===== src/rtl/sha1_padder.sv =====
// sha1_padder
//   Message pre-processing stage in front of the SHA-1 block. It collects a
//   big-endian 32-bit word stream into 512-bit blocks. It then applies the
//   SHA-1 padding: a 0x80 byte, zero fill, and the 64-bit big-endian message
//   bit length.
//
// Ports
//   clk_i, rst_i     clock, asynchronous active-high reset
//   in_data_i        message word, byte 0 in bits [31:24]
//   in_bytes_i       valid bytes in the word, MSB-aligned (0..4)
//   in_last_i        final word of the message
//   in_valid_i       input word valid
//   in_ready_o       input word accepted when valid && ready
//   block_o          padded block, word 0 in bits [511:480]
//   block_first_o    block is the first of a message
//   block_last_o     block is the last of a message (carries the length)
//   block_valid_o    block available
//   block_ready_i    consumer accepts the block
//   err_o            sticky protocol error
//
// Build option
//   SHA1_PADDER_ERR_EN  enables the err_o protocol checker. Without it,
//                       err_o is tied to 0.
module sha1_padder #(
  parameter int BlockWidth = 512,
  parameter int WordWidth  = 32,
  parameter int LenWidth   = 64
) (
  input  logic                  clk_i,
  input  logic                  rst_i,
  input  logic [WordWidth-1:0]  in_data_i,
  input  logic [2:0]            in_bytes_i,
  input  logic                  in_last_i,
  input  logic                  in_valid_i,
  output logic                  in_ready_o,
  output logic [BlockWidth-1:0] block_o,
  output logic                  block_first_o,
  output logic                  block_last_o,
  output logic                  block_valid_o,
  input  logic                  block_ready_i,
  output logic                  err_o
);

  typedef enum logic [1:0] {
    FILL       = 2'd0,
    EMIT_DATA  = 2'd1,
    EMIT_FINAL = 2'd2
  } state_t;

  state_t                state_q, state_nxt;
  logic [511:0]          buf_q, buf_nxt;
  logic [3:0]            w_q, w_nxt;
  logic [LenWidth-1:0]   len_q, len_nxt;
  logic                  first_q, first_nxt;
  logic                  pend_len_q, pend_len_nxt;
  logic                  pend_80_q, pend_80_nxt;

  logic                  acc;
  logic [2:0]            eff_bytes;
  logic                  eff_last;
  logic [31:0]           word;
  logic [6:0]            fill_cnt;
  logic [63:0]           len_field;

  // Keep only the first n bytes of a word and force the rest to zero.
  function automatic logic [31:0] mask_bytes(input logic [31:0] d, input logic [2:0] n);
    case (n)
      3'd0:    mask_bytes = 32'h0;
      3'd1:    mask_bytes = {d[31:24], 24'h0};
      3'd2:    mask_bytes = {d[31:16], 16'h0};
      3'd3:    mask_bytes = {d[31:8], 8'h0};
      default: mask_bytes = d;
    endcase
  endfunction

`ifdef SHA1_PADDER_ERR_EN
  logic err_q, err_nxt;
  logic bad;
  // An offending word is taken as a full, non-last word.
  assign bad       = (in_bytes_i > 3'd4) || (!in_last_i && in_bytes_i != 3'd4);
  assign eff_bytes = bad ? 3'd4 : in_bytes_i;
  assign eff_last  = in_last_i && !bad;
  assign err_o     = err_q;
`else
  assign eff_bytes = (in_bytes_i > 3'd4 || !in_last_i) ? 3'd4 : in_bytes_i;
  assign eff_last  = in_last_i;
  assign err_o     = 1'b0;
`endif

  assign acc       = in_valid_i && (state_q == FILL);
  assign word      = mask_bytes(in_data_i, eff_bytes);
  assign fill_cnt  = {1'b0, w_q, 2'b00} + {4'b0, eff_bytes};
  assign len_field = 64'(len_nxt);

  assign in_ready_o    = (state_q == FILL);
  assign block_valid_o = (state_q != FILL);
  assign block_last_o  = (state_q == EMIT_FINAL);
  assign block_first_o = first_q;
  assign block_o       = buf_q;

  always_comb begin
    state_nxt    = state_q;
    buf_nxt      = buf_q;
    w_nxt        = w_q;
    len_nxt      = len_q;
    first_nxt    = first_q;
    pend_len_nxt = pend_len_q;
    pend_80_nxt  = pend_80_q;
`ifdef SHA1_PADDER_ERR_EN
    err_nxt      = err_q | (acc & bad);
`endif
    case (state_q)
      FILL: begin
        if (acc) begin
          for (int i = 0; i < 16; i++)
            if (w_q == i[3:0]) buf_nxt[511-32*i -: 32] = word;
          w_nxt   = w_q + 4'd1;
          len_nxt = len_q + LenWidth'({eff_bytes, 3'b000});
          if (eff_last) begin
            // fill_cnt is the byte count in the block after this word.
            if (fill_cnt <= 7'd63)
              for (int i = 0; i < 64; i++)
                if (fill_cnt[5:0] == i[5:0]) buf_nxt[511-8*i -: 8] = 8'h80;
            if (fill_cnt <= 7'd55) begin
              buf_nxt[63:0] = len_field;
              state_nxt     = EMIT_FINAL;
            end else begin
              // The length does not fit, so it goes into an extra block.
              // The 0x80 also moves there if this block is completely full.
              pend_len_nxt = 1'b1;
              pend_80_nxt  = (fill_cnt == 7'd64);
              state_nxt    = EMIT_DATA;
            end
          end else if (w_q == 4'd15) begin
            state_nxt = EMIT_DATA;
          end
        end
      end
      EMIT_DATA: begin
        if (block_ready_i) begin
          w_nxt     = 4'd0;
          first_nxt = 1'b0;
          buf_nxt   = '0;
          if (pend_len_q) begin
            if (pend_80_q) buf_nxt[511:504] = 8'h80;
            buf_nxt[63:0] = 64'(len_q);
            state_nxt     = EMIT_FINAL;
          end else begin
            state_nxt = FILL;
          end
        end
      end
      EMIT_FINAL: begin
        if (block_ready_i) begin
          buf_nxt      = '0;
          w_nxt        = 4'd0;
          len_nxt      = '0;
          first_nxt    = 1'b1;
          pend_len_nxt = 1'b0;
          pend_80_nxt  = 1'b0;
          state_nxt    = FILL;
        end
      end
      default: state_nxt = FILL;
    endcase
  end

  always_ff @(posedge clk_i or posedge rst_i) begin
    if (rst_i) state_q <= FILL;
    else       state_q <= state_nxt;
  end

  // The buffer is cleared on reset as well, because zero fill depends on it.
  always_ff @(posedge clk_i or posedge rst_i) begin
    if (rst_i) begin
      buf_q      <= '0;
      w_q        <= 4'd0;
      len_q      <= '0;
      first_q    <= 1'b1;
      pend_len_q <= 1'b0;
      pend_80_q  <= 1'b0;
    end else begin
      buf_q      <= buf_nxt;
      w_q        <= w_nxt;
      len_q      <= len_nxt;
      first_q    <= first_nxt;
      pend_len_q <= pend_len_nxt;
      pend_80_q  <= pend_80_nxt;
    end
  end

`ifdef SHA1_PADDER_ERR_EN
  always_ff @(posedge clk_i or posedge rst_i) begin
    if (rst_i) err_q <= 1'b0;
    else       err_q <= err_nxt;
  end
`endif

endmodule


===== config.mk =====
export PLATFORM = ihp-sg13g2
export DESIGN_NAME = sha1_padder
export DESIGN_NICKNAME = d
export VERILOG_FILES = /design/src/rtl/sha1_padder.sv
export SDC_FILE = /design/constraint.sdc
export NUM_CORES = 1
export LEC_CHECK = 0
export BUFFER_PORTS_ARGS = -buffer_cell sg13g2_buf_2
export CELL_PAD_IN_SITES_DETAIL_PLACEMENT = 0
export CELL_PAD_IN_SITES_GLOBAL_PLACEMENT = 1
export CORE_UTILIZATION = 35
export DETAILED_ROUTE_END_ITERATION = 7
export GPL_TIMING_DRIVEN = 0
export PLACE_DENSITY_LB_ADDON = 0.1
export SETUP_SLACK_MARGIN = 0.15
export SKIP_CTS_REPAIR_TIMING = 1
export SYNTH_ARGS = -nofsm -noshare
export SYNTH_HDL_FRONTEND = slang
export SYNTH_SLANG_ARGS = --single-unit

===== constraint.sdc =====
create_clock -name clk_i -period 12.24 [get_ports clk_i]
set_clock_uncertainty 0.15 [all_clocks]
set_input_delay 0.612 -clock clk_i [delete_from_list [all_inputs] [get_ports clk_i]]
set_output_delay 0.612 -clock clk_i [all_outputs]
set_load 0.02 [all_outputs]

===== ihp-sg13g2_excerpts/config.mk =====
# Some lines of ihp-sg13g2/config.mk
# The design's config.mk overrides what is set with ?=.
export DONT_USE_CELLS += \
sg13g2_lgcp_1 \
sg13g2_sighold \
sg13g2_slgcp_1 \
sg13g2_dfrbp_2
export CORE_MARGIN ?= 17.5
export PLACE_DENSITY ?= 0.65
export MIN_ROUTING_LAYER    ?= Metal2
export MAX_ROUTING_LAYER    ?= Metal5

===== ihp-sg13g2_excerpts/tech.lef =====
# Some lines of ihp-sg13g2/lef/sg13g2_tech.lef
LAYER Metal1
  TYPE ROUTING ;
  DIRECTION HORIZONTAL ;
  PITCH 0.42 ;
  WIDTH 0.16 ;
END Metal1
LAYER Metal2
  TYPE ROUTING ;
  DIRECTION VERTICAL ;
  PITCH 0.48 ;
  WIDTH 0.20 ;
END Metal2
LAYER Metal3
  TYPE ROUTING ;
  DIRECTION HORIZONTAL ;
  PITCH 0.42 ;
  WIDTH 0.20 ;
END Metal3
LAYER Metal4
  TYPE ROUTING ;
  DIRECTION VERTICAL ;
  PITCH 0.48 ;
  WIDTH 0.20 ;
END Metal4
LAYER Metal5
  TYPE ROUTING ;
  DIRECTION HORIZONTAL ;
  PITCH 0.42 ;
  WIDTH 0.20 ;
END Metal5
# Some lines of ihp-sg13g2/lef/sg13g2_stdcell.lef
SITE CoreSite
  CLASS CORE ;
  SIZE 0.48 BY 3.78 ;
END CoreSite

===== ihp-sg13g2_excerpts/setRC.tcl =====
# Some lines of ihp-sg13g2/setRC.tcl
# kohm/um and pF/um, for estimates until the routed wires are extracted.
set_layer_rc -layer Metal2 -resistance 2.53519E-03 -capacitance 1.69121E-04
set_layer_rc -layer Metal3 -resistance 1.54329E-03 -capacitance 1.82832E-04
set_layer_rc -layer Metal4 -resistance 6.31424E-04 -capacitance 1.66454E-04
set_layer_rc -layer Metal5 -resistance 6.84051E-04 -capacitance 8.57431E-05
set_wire_rc -signal -resistance 2.07259E-03 -capacitance 1.73072E-04
set_wire_rc -clock -resistance 2.48603E-03 -capacitance 1.44812E-04

===== ihp-sg13g2_excerpts/cells.lib =====
/* Parts of the Liberty data used for synthesis and timing (excerpt, values as in the source). It
   holds, for a selection of cell families, the type with the most instances after synthesis of run
   1. It also covers part of the worst setup path after layout of run 1. Some of that path's arcs
   have their delay table, with only the index points near the path's slews and loads. Of an arc's
   conditions, only those that set its delay on the path are kept. Other cells, attributes and
   tables are omitted. */
/* ihp-sg13g2/lib/sg13g2_stdcell_typ_1p20V_25C.lib */
library (sg13g2_stdcell_typ_1p20V_25C) {
  delay_model : table_lookup;
  capacitive_load_unit (1,pf);
  leakage_power_unit : "1pW";
  time_unit : "1ns";
  voltage_unit : "1V";
  nom_temperature : 25;
  nom_voltage : 1.2;
  operating_conditions (sg13g2_stdcell_typ_1p20V_25C) {
    process : 1;
    temperature : 25;
    voltage : 1.2;
  }
  lu_table_template (TIMING_DELAY_7x7ds1) {
    variable_1 : input_net_transition;
    variable_2 : total_output_net_capacitance;
  }
  cell (sg13g2_a21oi_1) {
    area : 9.072;
    cell_leakage_power : 114.477;
    pin (Y) {
      direction : "output";
      function : "!((A1*A2)+B1)";
      max_capacitance : 0.3;
      timing () {
        related_pin : "A2";
        timing_sense : negative_unate;
        timing_type : combinational;
        cell_rise (TIMING_DELAY_7x7ds1) {
          index_1 ("0.0186, 0.0966, 0.174");
          index_2 ("0.0234, 0.039");
          values ( \
            "0.186451, 0.276798", \
            "0.219637, 0.310125", \
            "0.247476, 0.338835" \
          );
        }
      }
    }
    pin (A1) {
      direction : "input";
      capacitance : 0.00301392;
    }
    pin (A2) {
      direction : "input";
      capacitance : 0.00304949;
    }
    pin (B1) {
      direction : "input";
      capacitance : 0.00287829;
    }
  }
  cell (sg13g2_buf_2) {
    area : 9.072;
    pin (X) {
      direction : "output";
      function : "A";
      max_capacitance : 0.6;
      timing () {
        related_pin : "A";
        timing_sense : positive_unate;
        timing_type : combinational;
        cell_rise (TIMING_DELAY_7x7ds1) {
          index_1 ("0.0186, 0.0966, 0.174, 0.3294");
          index_2 ("0.001, 0.0468, 0.078, 0.1296");
          values ( \
            "0.0560683, 0.126202, 0.169967, 0.241918", \
            "0.0935084, 0.164723, 0.20844, 0.280341", \
            "0.117733, 0.190429, 0.234213, 0.306203", \
            "0.152792, 0.229717, 0.272788, 0.344359" \
          );
        }
      }
    }
    pin (A) {
      direction : "input";
      capacitance : 0.00261926;
    }
  }
  cell (sg13g2_dfrbpq_1) {
    area : 48.9888;
    cell_leakage_power : 510.516;
    pin (Q) {
      direction : "output";
      function : "IQ";
      max_capacitance : 0.3;
    }
    pin (CLK) {
      direction : "input";
      capacitance : 0.00276968;
    }
    pin (D) {
      direction : "input";
      capacitance : 0.00141962;
    }
    pin (RESET_B) {
      direction : "input";
      capacitance : 0.00508666;
    }
    ff (IQ,IQN) {
      clear : "RESET_B'";
      clocked_on : "CLK";
      next_state : "D";
    }
  }
  cell (sg13g2_mux2_1) {
    area : 18.144;
    pin (X) {
      direction : "output";
      function : "(!S*A0)+(S*A1)";
      max_capacitance : 0.3;
      timing () {
        related_pin : "S";
        timing_sense : negative_unate;
        timing_type : combinational;
        when : "(A0 * !A1)";
        cell_fall (TIMING_DELAY_7x7ds1) {
          index_1 ("0.0966, 0.174, 0.3294");
          index_2 ("0.001, 0.0234");
          values ( \
            "0.171992, 0.237997", \
            "0.193266, 0.259153", \
            "0.223782, 0.289763" \
          );
        }
      }
    }
    pin (A0) {
      direction : "input";
      capacitance : 0.00278055;
    }
    pin (A1) {
      direction : "input";
      capacitance : 0.00288461;
    }
    pin (S) {
      direction : "input";
      capacitance : 0.00505031;
    }
  }
  cell (sg13g2_nand2b_1) {
    area : 9.072;
    pin (Y) {
      direction : "output";
      function : "!(!A_N*B)";
      max_capacitance : 0.3;
      timing () {
        related_pin : "A_N";
        timing_sense : positive_unate;
        timing_type : combinational;
        cell_rise (TIMING_DELAY_7x7ds1) {
          index_1 ("0.174, 0.3294, 0.6408");
          index_2 ("0.001, 0.0234");
          values ( \
            "0.106475, 0.173123", \
            "0.136113, 0.205001", \
            "0.176159, 0.251246" \
          );
        }
      }
    }
    pin (A_N) {
      direction : "input";
      capacitance : 0.00224218;
    }
    pin (B) {
      direction : "input";
      capacitance : 0.00302537;
    }
  }
  cell (sg13g2_nor2_1) {
    area : 7.2576;
    cell_leakage_power : 82.9235;
    pin (Y) {
      direction : "output";
      function : "!(A+B)";
      max_capacitance : 0.3;
    }
    pin (A) {
      direction : "input";
      capacitance : 0.00304068;
    }
    pin (B) {
      direction : "input";
      capacitance : 0.00291906;
    }
  }
  cell (sg13g2_o21ai_1) {
    area : 9.072;
    cell_leakage_power : 126.64;
    pin (Y) {
      direction : "output";
      function : "!((A1+A2)*B1)";
      max_capacitance : 0.3;
    }
    pin (A1) {
      direction : "input";
      capacitance : 0.00337155;
    }
    pin (A2) {
      direction : "input";
      capacitance : 0.0033406;
    }
    pin (B1) {
      direction : "input";
      capacitance : 0.00320963;
    }
  }
}

# Yosys cells after proc, flatten, opt, wreduce, memory -nomap -nowiden
# Index checks and enable logic that the tools add are counted.
# op_classes
addsub,3
magnitude_cmp,3
eq_ne,91
muxes,117
n_reduce_logical,18
# ops
cell,n
512-bit two-way mux,5
512-bit one-hot mux with 3 select lines,1
8-bit two-way mux,66
32-bit two-way mux,16
64-bit two-way mux,4
"6-bit == test, second input constant",32
32-bit one-hot mux with 4 select lines,1
64-bit one-hot mux with 2 select lines,1
"6-bit by 5-bit == test with 1-bit output, second input constant",16
64-bit by 6-bit adder with 64-bit output,1
"6-bit by 4-bit == test with 1-bit output, second input constant",8
"4-bit == test, second input constant",8
"6-bit by 3-bit == test with 1-bit output, second input constant",4
"4-bit by 3-bit == test with 1-bit output, second input constant",4
"7-bit by 6-bit less-or-equal comparator with 1-bit output, second input constant",2
2-bit two-way mux,7
"6-bit by 2-bit == test with 1-bit output, second input constant",2
"4-bit by 2-bit == test with 1-bit output, second input constant",2
1-bit two-way mux,8
4-bit two-way mux,2
4-bit one-hot mux with 2 select lines,1
4-bit AND reduction,2
2-bit nonzero test,4
6-bit by 3-bit adder with 7-bit output,1
26 further kinds,34
# totals
regBits,585
output_inout_bits,517
wordCells,239

# Longest topological paths before layout
# Gate-level depths: netlist of run 1.
# depth
word_depth,12
depth_mapped,13
depth_no_buf,8

# Least setup slack after synthesis of run 1
# OpenSTA, ideal clock, no wires.
# synth_timing
path_type,input to register
startpoint,input port in_last_i
endpoint,register buf_q[60] (netlist: block_o[60])
setup_time_ns,0.128
arrival_ns,1.885
required_time_ns,11.962
path_slack_ns,10.076
stages,11
path_cell_list,buf_4 -> nor2b_1 -> buf_4 -> and2_2 -> buf_8 -> nor4_2 -> nand4_1 -> buf_2 -> nor4_1 -> mux2_1 -> o21ai_1
# synth_between
elab_chain_len,12
elab_cells_between_ends,22
classes_between,2 x add/sub; 2 x order compare; 4 x eq/ne; 11 x mux; 3 x reduce/logical
# synth_rtl
element,line_no,source
start: declaration,33,"input logic in_last_i,"
branches (longest 9 deep; another with 64-bit by 6-bit adder with 64-bit output),--,
512-bit two-way mux *,119,if (eff_last) begin
512-bit two-way mux *,114,if (acc) begin
512-bit one-hot mux with 3 select lines *,112,case (state_q)
end signal: assignment,183,buf_q <= buf_nxt;
end: declaration,51,"logic [511:0] buf_q, buf_nxt;"
# Every way passes the cells marked *. The select of a mux whose other input is x is not followed.
# A chain may end at the register's enable or synchronous reset.

# Worst setup path in the final report of run 1
# layout_timing
startpoint,input port in_valid_i
endpoint,register buf_q[12] (netlist: block_o[12])
# layout_between
elab_chain_len,7
elab_cells_between_ends,9
classes_between,1 x eq/ne; 6 x mux; 2 x reduce/logical
# layout_rtl
element,line_no,source
start: declaration,34,"input logic in_valid_i,"
1-bit logical AND *,90,assign acc = in_valid_i && (state_q == FILL);
64-bit two-way mux,114,
64-bit one-hot mux with 2 select lines,112,
64-bit two-way mux,124,if (fill_cnt <= 7'd55) begin
512-bit two-way mux,119,
512-bit two-way mux,114,
512-bit one-hot mux with 3 select lines,112,
# Mark *: on every way between the ends. The rest lies on a longest branch, timed or not. The select of a mux whose other input is x is not followed.

# Cells and area after synthesis of run 1, for the excerpt's cell types
# synth_cells_by_type
cell_type,n,area_um2
nor2_1,810,5878.7
dfrbpq_1,585,28658.4
a21oi_1,418,3792.1
o21ai_1,235,2131.9
buf_2,120,1088.6
mux2_1,37,671.3
nand2b_1,23,208.7
types not in the excerpt (35),972,9107.0
total,3200,51536.7

# Worst setup path after layout of run 1, arc by arc
# Extracted parasitics: loads include the wires, and delays are computed at the effective capacitance, not at the whole load.
# layout_path_start
path_type,input to register
input_arrival_ns,0.6120
# layout_arcs
cell_type,pins,edge_in_out,wire_delay_in_ns,input_transition_ns,output_load_pF,arc_delay_ns,out_arrival_ns
buf_2,A -> X,rise -> rise,0.0000,0.0001,0.0684,0.1442,0.7562
nand2b_1,B -> Y,rise -> fall,0.0024,0.1458,0.0072,0.1024,0.8611
a21oi_1,A2 -> Y,fall -> rise,0.0000,0.0660,0.0336,0.2652,1.1264
nand2b_1,A_N -> Y,rise -> rise,0.0006,0.2950,0.0083,0.1517,1.2786
buf_2,A -> X,rise -> rise,0.0001,0.0603,0.0167,0.1003,1.3790
buf_4,A -> X,rise -> rise,0.0002,0.0454,0.0302,0.1090,1.4882
buf_1,A -> X,rise -> rise,0.0001,0.0460,0.0693,0.2544,1.7427
buf_4,A -> X,rise -> rise,0.0013,0.2855,0.0307,0.2001,1.9440
buf_1,A -> X,rise -> rise,0.0002,0.0561,0.0797,0.2864,2.2306
buf_2,A -> X,rise -> rise,0.0034,0.3276,0.0222,0.1878,2.4219
buf_1,A -> X,rise -> rise,0.0001,0.0639,0.0536,0.2190,2.6410
buf_4,A -> X,rise -> rise,0.0006,0.2227,0.0285,0.1796,2.8212
buf_1,A -> X,rise -> rise,0.0001,0.0518,0.0472,0.1955,3.0168
mux2_1,S -> X,rise -> fall,0.0015,0.1968,0.0024,0.2018,3.2201
# layout_capture
arrival_ns,3.2201
required_time_ns,12.3005
path_slack_ns,9.0804

==> metrics.yaml, run 1 <==
status: "finished with violations"
violations: "max-fanout violations"
synthFlopType: "dfrbpq_1"
dpl_cell_area_um2: 58900
metal4_length_um: 7490
crit_arrival_ps: 3220
critical_path_required_ps: 12300
syn_area_um2: 51500
fin_crit_ps: 3160
nFillCells: 9115
rsz0062_at_grt: "false"
vdd_drop_max_v: 0.00162
power_density_nw_per_um2: 102
antenna_found_initial: 4
combPwrFrac_pct: 20.6
max_cap_violations: 0
finalCritPeriodShare_pct: 25.8
num_rows: 101
clkLatencyLatePin_ps: 360
syn-num-nets: 3240
port-buffer-count: 550
hold_violations: 0
firstDrtPassIters: 4
worst_pin_slew_ps: 609
cell_internal_pwr_w: 0.00475
area_growth_pct: 23.0
p_sw_w: 0.00168
path_cells: "buf_2, nand2b_1, a21oi_1, nand2b_1, buf_2, buf_4, buf_1, buf_4, buf_1, buf_2, buf_1, buf_4, buf_1, mux2_1"
ys_seq_area_share_pct: 55.6
drtIter0Drc: 1783
path_max_fanout: 8
avgSynthCellArea_um2: 16.1
dieArea_um2: 175000
core_um2: 146000
gp_congestion: 0.568
clockBufferDepth: 3
path_buf_inv: 10
max_stage_delay_ps: 290
die_h_um: 419
clk_pin_slew_ps: 30
wl_metal3_um: 89500
nets: 4212
ys_warn_count: 1
grt_pass1_vias: 26800
seq_power_share_pct: 51.5
htreeDepth: 4
grt_overflow: 0
ioPinCount: 557
drtAntennaViolNets: 0
clkSinkCount: 585
ys_top_cells_by_area: "dfrbpq_1 56%, nor2_1 11%, a21oi_1 7.4%, o21ai_1 4.1%, buf_1 3.3%"
grt_max_degree: 17
grt_use_total_pct: 14.0
drive_above_1_share_pct: 19.7
power_frac_clock_pct: 27.9
ys_ff_latch: 585
cts_root_buf: "buf_16"
hpwl_um: 157000
wl_metal2_um: 98800
totalWireLength_um: 196000
fin_cells: 4181
yosysMostFrequentCell: "nor2_1"
fmaxAchievable_mhz: 317
vias_per_cell: 6.55
yosysTopAreaCellShare_pct: 55.6
topRoutingLayerUsed: "Metal5"
wl_per_cell_um: 46.9
start_kind: "input port"
cts_tree: "built"
crit_top_cell: "buf_1"
grt_pass1_wl_um: 263000
crit_family: "buffers and inverters"
ys_top_cells_by_count: "810 x nor2_1, 585 x dfrbpq_1, 418 x a21oi_1"
path_class: "input port to flip-flop"
stdcell_area_um2: 63400
drv_slew: 0
synth_area_leader_cell: "dfrbpq_1"
switching_share_pct: 26.2
numCtsBuffers: 91
p_leak_nw: 5520
setup_viol: 0
start_util_pct: 35.2
ys_types: 42
worst_path_max_delay_cell: "buf_1"
hold_path.class: "flip-flop to flip-flop"
maxSlewHeadroom_pct: 75.7
syn_inst: 3200
die_x_um: 419
vias: 27400
taps: 0
critPathCaptureType: "flip-flop"
route.detailed.drc: 0
drv_fanout: 1
dpl.cell_count: 4079
final timing paths:
path	start	endpoint	slack, ps	cells past startpoint
max	in_valid_i	block_o[12]	9080	14
min	block_o[455]	block_o[455]	140	2
max reg2reg	state_q[0]	block_o[12]	9270	14
min reg2reg	block_o[455]	block_o[455]	140	2
max in group asynchronous	rst_i	block_o[62]	9790	8
min in group asynchronous	rst_i	block_o[485]	860	4
layout by cell type (no fill, tap or decap), types with 39 or more instances in the layout:
master,instances
o21ai_1,235
nand3_1,108
buf_2,670
a21oi_1,418
buf_1,562
and2_1,75
dfrbpq_1,585
inv_1,59
nand2_1,227
buf_16,107
nor2_1,810
a221oi_1,39
registers in the layout, summed over array words and instances (netlist names):
signal / cells
block_first_o: 1
state_q: 2
pend_80_q: 1
pend_len_q: 1
len_q: 64
block_o: 512
w_q: 4
worst min-delay path: cells and delay by family (launching register included):
family,cells,cell delay (ps)
DFF,1,170
AOI/OAI and AO/OA,1,40
and+or+nand+nor,1,40
layer usage:
metal | up-vias | track usage [%]
Metal5 | - | 0.0347
Metal4 | 12 | 0.540
Metal3 | 805 | 23.0
Metal2 | 13500 | 33.5
Metal1 | 13000 | -
cell type report:
cell class | count | area [um2] | area share, %
clock buffers | 98 | 4450 | 7.01
repair buffers | 879 | 7380 | 11.6
flip-flops and latches | 585 | 28700 | 45.2
diodes | 3 | 16.3 | 0.0258
clock inverters | 1 | 5.44 | 0.00859
plain buffers | 387 | 3670 | 5.79
multi-input cells | 2168 | 18900 | 29.8
tie cells | 1 | 7.26 | 0.0115
inverters | 59 | 327 | 0.515
metrics by stage:
step | hold WS, ps | total power [W] | setup WS [ps] | util, % | setup TNS (ps)
finish | 135 | 0.00644 | 9080 | 43.3 | 0
global route | 152 | 0.00664 | 8940 | 43.3 | 0
CTS | 137 | 0.00643 | 9120 | 43.3 | 0
detailed placement | 129 | 0.00466 | 8710 | 40.3 | 0
global placement | 126 | 0.00473 | -3680 | 38.7 | -1972330
floorplan | 115 | 0.00404 | 1450 | - | 0
power by group through the flow:
stage / Sequential [W] / Combinational, W / Clock, W
final: 0.00331 / 0.00133 / 0.00180
after global routing: 0.00334 / 0.00143 / 0.00187
after CTS: 0.00331 / 0.00133 / 0.00179
after detailed placement: 0.00333 / 0.00133 / 0
after global placement: 0.00346 / 0.00126 / 0
after floorplan: 0.00357 / 0.000465 / 0
cell families after synthesis:
group	Yosys count	share of synthesized area, %
simple gates	1362	20.9
compound gates	757	14.1
flops	585	55.6
buf+inv	446	7.75
mux	38	1.34
xor+xnor	11	0.310
other cells	1	0.0141
Note: power is estimated with default switching activity, not from simulation.
==> inputs of run 2 (changes only) <==
--- a/config.mk
+++ b/config.mk
@@ -5,6 +5,7 @@
 export SDC_FILE = /design/constraint.sdc
 export NUM_CORES = 1
 export LEC_CHECK = 0
+export ABC_AREA = 1
 export BUFFER_PORTS_ARGS = -buffer_cell sg13g2_buf_2
 export CELL_PAD_IN_SITES_DETAIL_PLACEMENT = 0
 export CELL_PAD_IN_SITES_GLOBAL_PLACEMENT = 1
==> constraint.sdc (replaced) <==
create_clock -name clk_i -period 2.99 [get_ports clk_i]
set_clock_uncertainty 0.15 [all_clocks]
set_input_delay 0.1495 -clock clk_i [delete_from_list [all_inputs] [get_ports clk_i]]
set_output_delay 0.1495 -clock clk_i [all_outputs]
set_load 0.02 [all_outputs]
==> metrics.yaml, run 2 <==
status: "finished with violations"
ys_warn_count: 1
crit_family: "simple AND/OR/NAND/NOR gates"
dieArea_um2: 173000
nets: 4206
taps: 0
syn-num-nets: 3106
vdd_drop_max_v: 0.0431
firstDrtPassIters: 5
core_um2: 144000
start_kind: "flip-flop"
numCtsBuffers: 91
totalWireLength_um: 201000
clk_pin_slew_ps: 30
wl_metal3_um: 88900
synth_compound_area_share_pct: 21.1
vias_per_cell: 6.97
ys_types: 34
final_util_pct: 44.5
synth_xor_area_share_pct: 0.0572
path_buf_inv: 6
cell_internal_pwr_w: 0.0208
path_cells: "nor2_2, buf_8, buf_16, nand2_2, buf_8, nor2_2, nand4_1, buf_4, nor3_2, buf_1, nand4_1, buf_4, nor2_2, nand2b_2, nor2_2, nand2_2, nor3_2, nand4_1, o21ai_1, nand2_2, nand2_2, nand2_2, nand2_2"
grt_use_total_pct: 14.5
power_density_nw_per_um2: 472
die_x_um: 416
crit_top_cell: "nand2_2"
wl_metal2_um: 99500
n_antenna_cell: 0
p_sw_w: 0.00943
violations: "max-fanout violations"
seqCellArea_um2: 28700
p_leak_nw: 5340
path_max_fanout: 6
syn_inst: 3066
dpl.cell_count: 3997
grt_pass1_vias: 28400
ys_top_cells_by_area: "dfrbpq_1 56%, a221oi_1 8.6%, nor2_1 6.9%, a21oi_1 4.9%, buf_1 4.8%"
ys_ff_latch: 585
worst_pin_slew_ps: 591
drtAntennaViolNets: 0
syn_area_um2: 50700
clkLatencyLatePin_ps: 340
grt_max_degree: 17
fin_cells: 4172
hold_path.class: "input port to flip-flop"
metal4_length_um: 12200
design_power_total_w: 0.0302
drv_fanout: 1
gp_congestion: 0.510
power_frac_clock_pct: 24.2
worst_slack_ps: 153
drtIter0Drc: 2568
layout_commonest_cell: "buf_1"
yosysMostFrequentCell: "dfrbpq_1"
ys_top_cells_by_count: "585 x dfrbpq_1, 484 x nor2_1, 337 x buf_1"
fmaxAchievable_mhz: 352
crit_arrival_ps: 2910
grt_pass1_wl_um: 270000
drive_above_1_share_pct: 19.1
route.detailed.drc: 0
wl_per_cell_um: 48.2
hold_ws_ps: 24.1
combPwrFrac_pct: 28.4
port-buffer-count: 553
rsz0062_at_grt: "true"
hpwl_um: 163000
start_util_pct: 35.3
ys_seq_area_share_pct: 56.5
dp_slack_ps: -689
die_h_um: 416
fin_crit_ps: 2840
antenna_found_initial: 5
vias: 29100
finalCritPeriodShare_pct: 94.9
switching_share_pct: 31.2
max_stage_delay_ps: 220
avgSynthCellArea_um2: 16.5
seq_power_share_pct: 47.3
critPathCaptureType: "flip-flop"
synth_mux_area_share_pct: 0.0358
final_cell_mix: "729 x buf_1, 597 x buf_2, 583 x dfrbpq_1"
nFillCells: 8771
multi_input_area_um2: 18200
grt_overflow: 0
ioPinCount: 557
cts_root_buf: "buf_16"
clkSinkCount: 585
area_growth_pct: 25.9
num_rows: 100
path_class: "flip-flop to flip-flop"
synthFlopType: "dfrbpq_1"
setup_viol: 0
largest_register_ffs: 512
max_cap_violations: 0
cts_tree: "built"
synth_comb_area_leader: "compound AO/OA/AOI/OAI gates"
worst_path_max_delay_cell: "nand4_1"
htreeDepth: 4
yosysTopAreaCellShare_pct: 56.5
yosys.area_share.simple_pct: 14.6
synth_area_leader_cell: "dfrbpq_1"
hold_violations: 0
clockBufferDepth: 3
maxSlewHeadroom_pct: 76.4
critical_path_required_ps: 3060
drv_slew: 0
## run 2: cell count changes after synthesis, moves of 34 or more
| cell | previous run | this run |
|---|---|---|
| a22oi_1 | 35 | 110 |
| nor2_1 | 810 | 484 |
| a21oi_1 | 418 | 273 |
| inv_1 | 58 | 209 |
| o21ai_1 | 235 | 269 |
| a221oi_1 | 39 | 302 |
| buf_1 | 233 | 337 |
| buf_2 | 120 | 3 |
| mux2_1 | 37 | 1 |
| and2_1 | 75 | 3 |
## run 2: path summary, 6_finish.rpt
path / startpoint / end / slack (ps) / cells after the start
setup / recovery: state_q[0] / block_o[62] / 150 / 23
setup reg to reg: state_q[0] / block_o[62] / 150 / 23
max in group asynchronous: rst_i / block_o[77] / 1280 / 8
hold reg to reg: block_o[264] / block_o[264] / 140 / 2
hold / removal: in_valid_i / block_o[59] / 20 / 6
min in group asynchronous: rst_i / block_o[119] / 610 / 5
## run 2: cell families after synthesis
logic type	Yosys count
buffers and inverters	571
other	1
AO/OA/AOI/OAI	971
XOR/XNOR	2
multiplexers	1
AND/OR/NAND/NOR	935
flip-flops	585
## run 2: layout make-up
class,instances,area share (%)
plain buffers,355,4.30
clock buffers,98,6.96
clock inverters,1,0.00852
inverters,216,1.90
multi-input cells,1909,28.5
flip-flops and latches,585,44.9
tie cells,1,0.0114
repair buffers,1007,13.5
## run 2: metrics by stage
step           setup TNS (ps)  area (um2)
6_report                    0       63900
5_1_grt                 -9.79       63900
3_3_place_gp            -6800       55800
2_1_floorplan               0       50800
4_1_cts                -72110       63000
3_5_place_dp           -79900       58500
## run 2: power by group through the flow
| stage | sequential [W] | clock, W | combinational, W |
|---|---|---|---|
| CTS | 0.0143 | 0.00729 | 0.00839 |
| global route | 0.0144 | 0.00759 | 0.00929 |
| detailed placement | 0.0144 | 0 | 0.00835 |
| global placement | 0.0144 | 0 | 0.00772 |
| floorplan | 0.0150 | 0 | 0.00325 |
| finish | 0.0143 | 0.00732 | 0.00858 |
## run 2: worst min-delay path: stages
cell	delay [ps]
buf_2	70
nand2_2	40
buf_8	80
inv_4	60
nand2_2	50
nand2_2	40
## run 2: metal layers
layer / GRT usage [%] / part of all wire, % / up-vias
Metal1: - / - / 13500
Metal2: 35.0 / 49 / 14300
Metal3: 23.1 / 44 / 1245
Metal4: 1.20 / 6.1 / 29
Metal5: 0.0435 / 0.22 / -
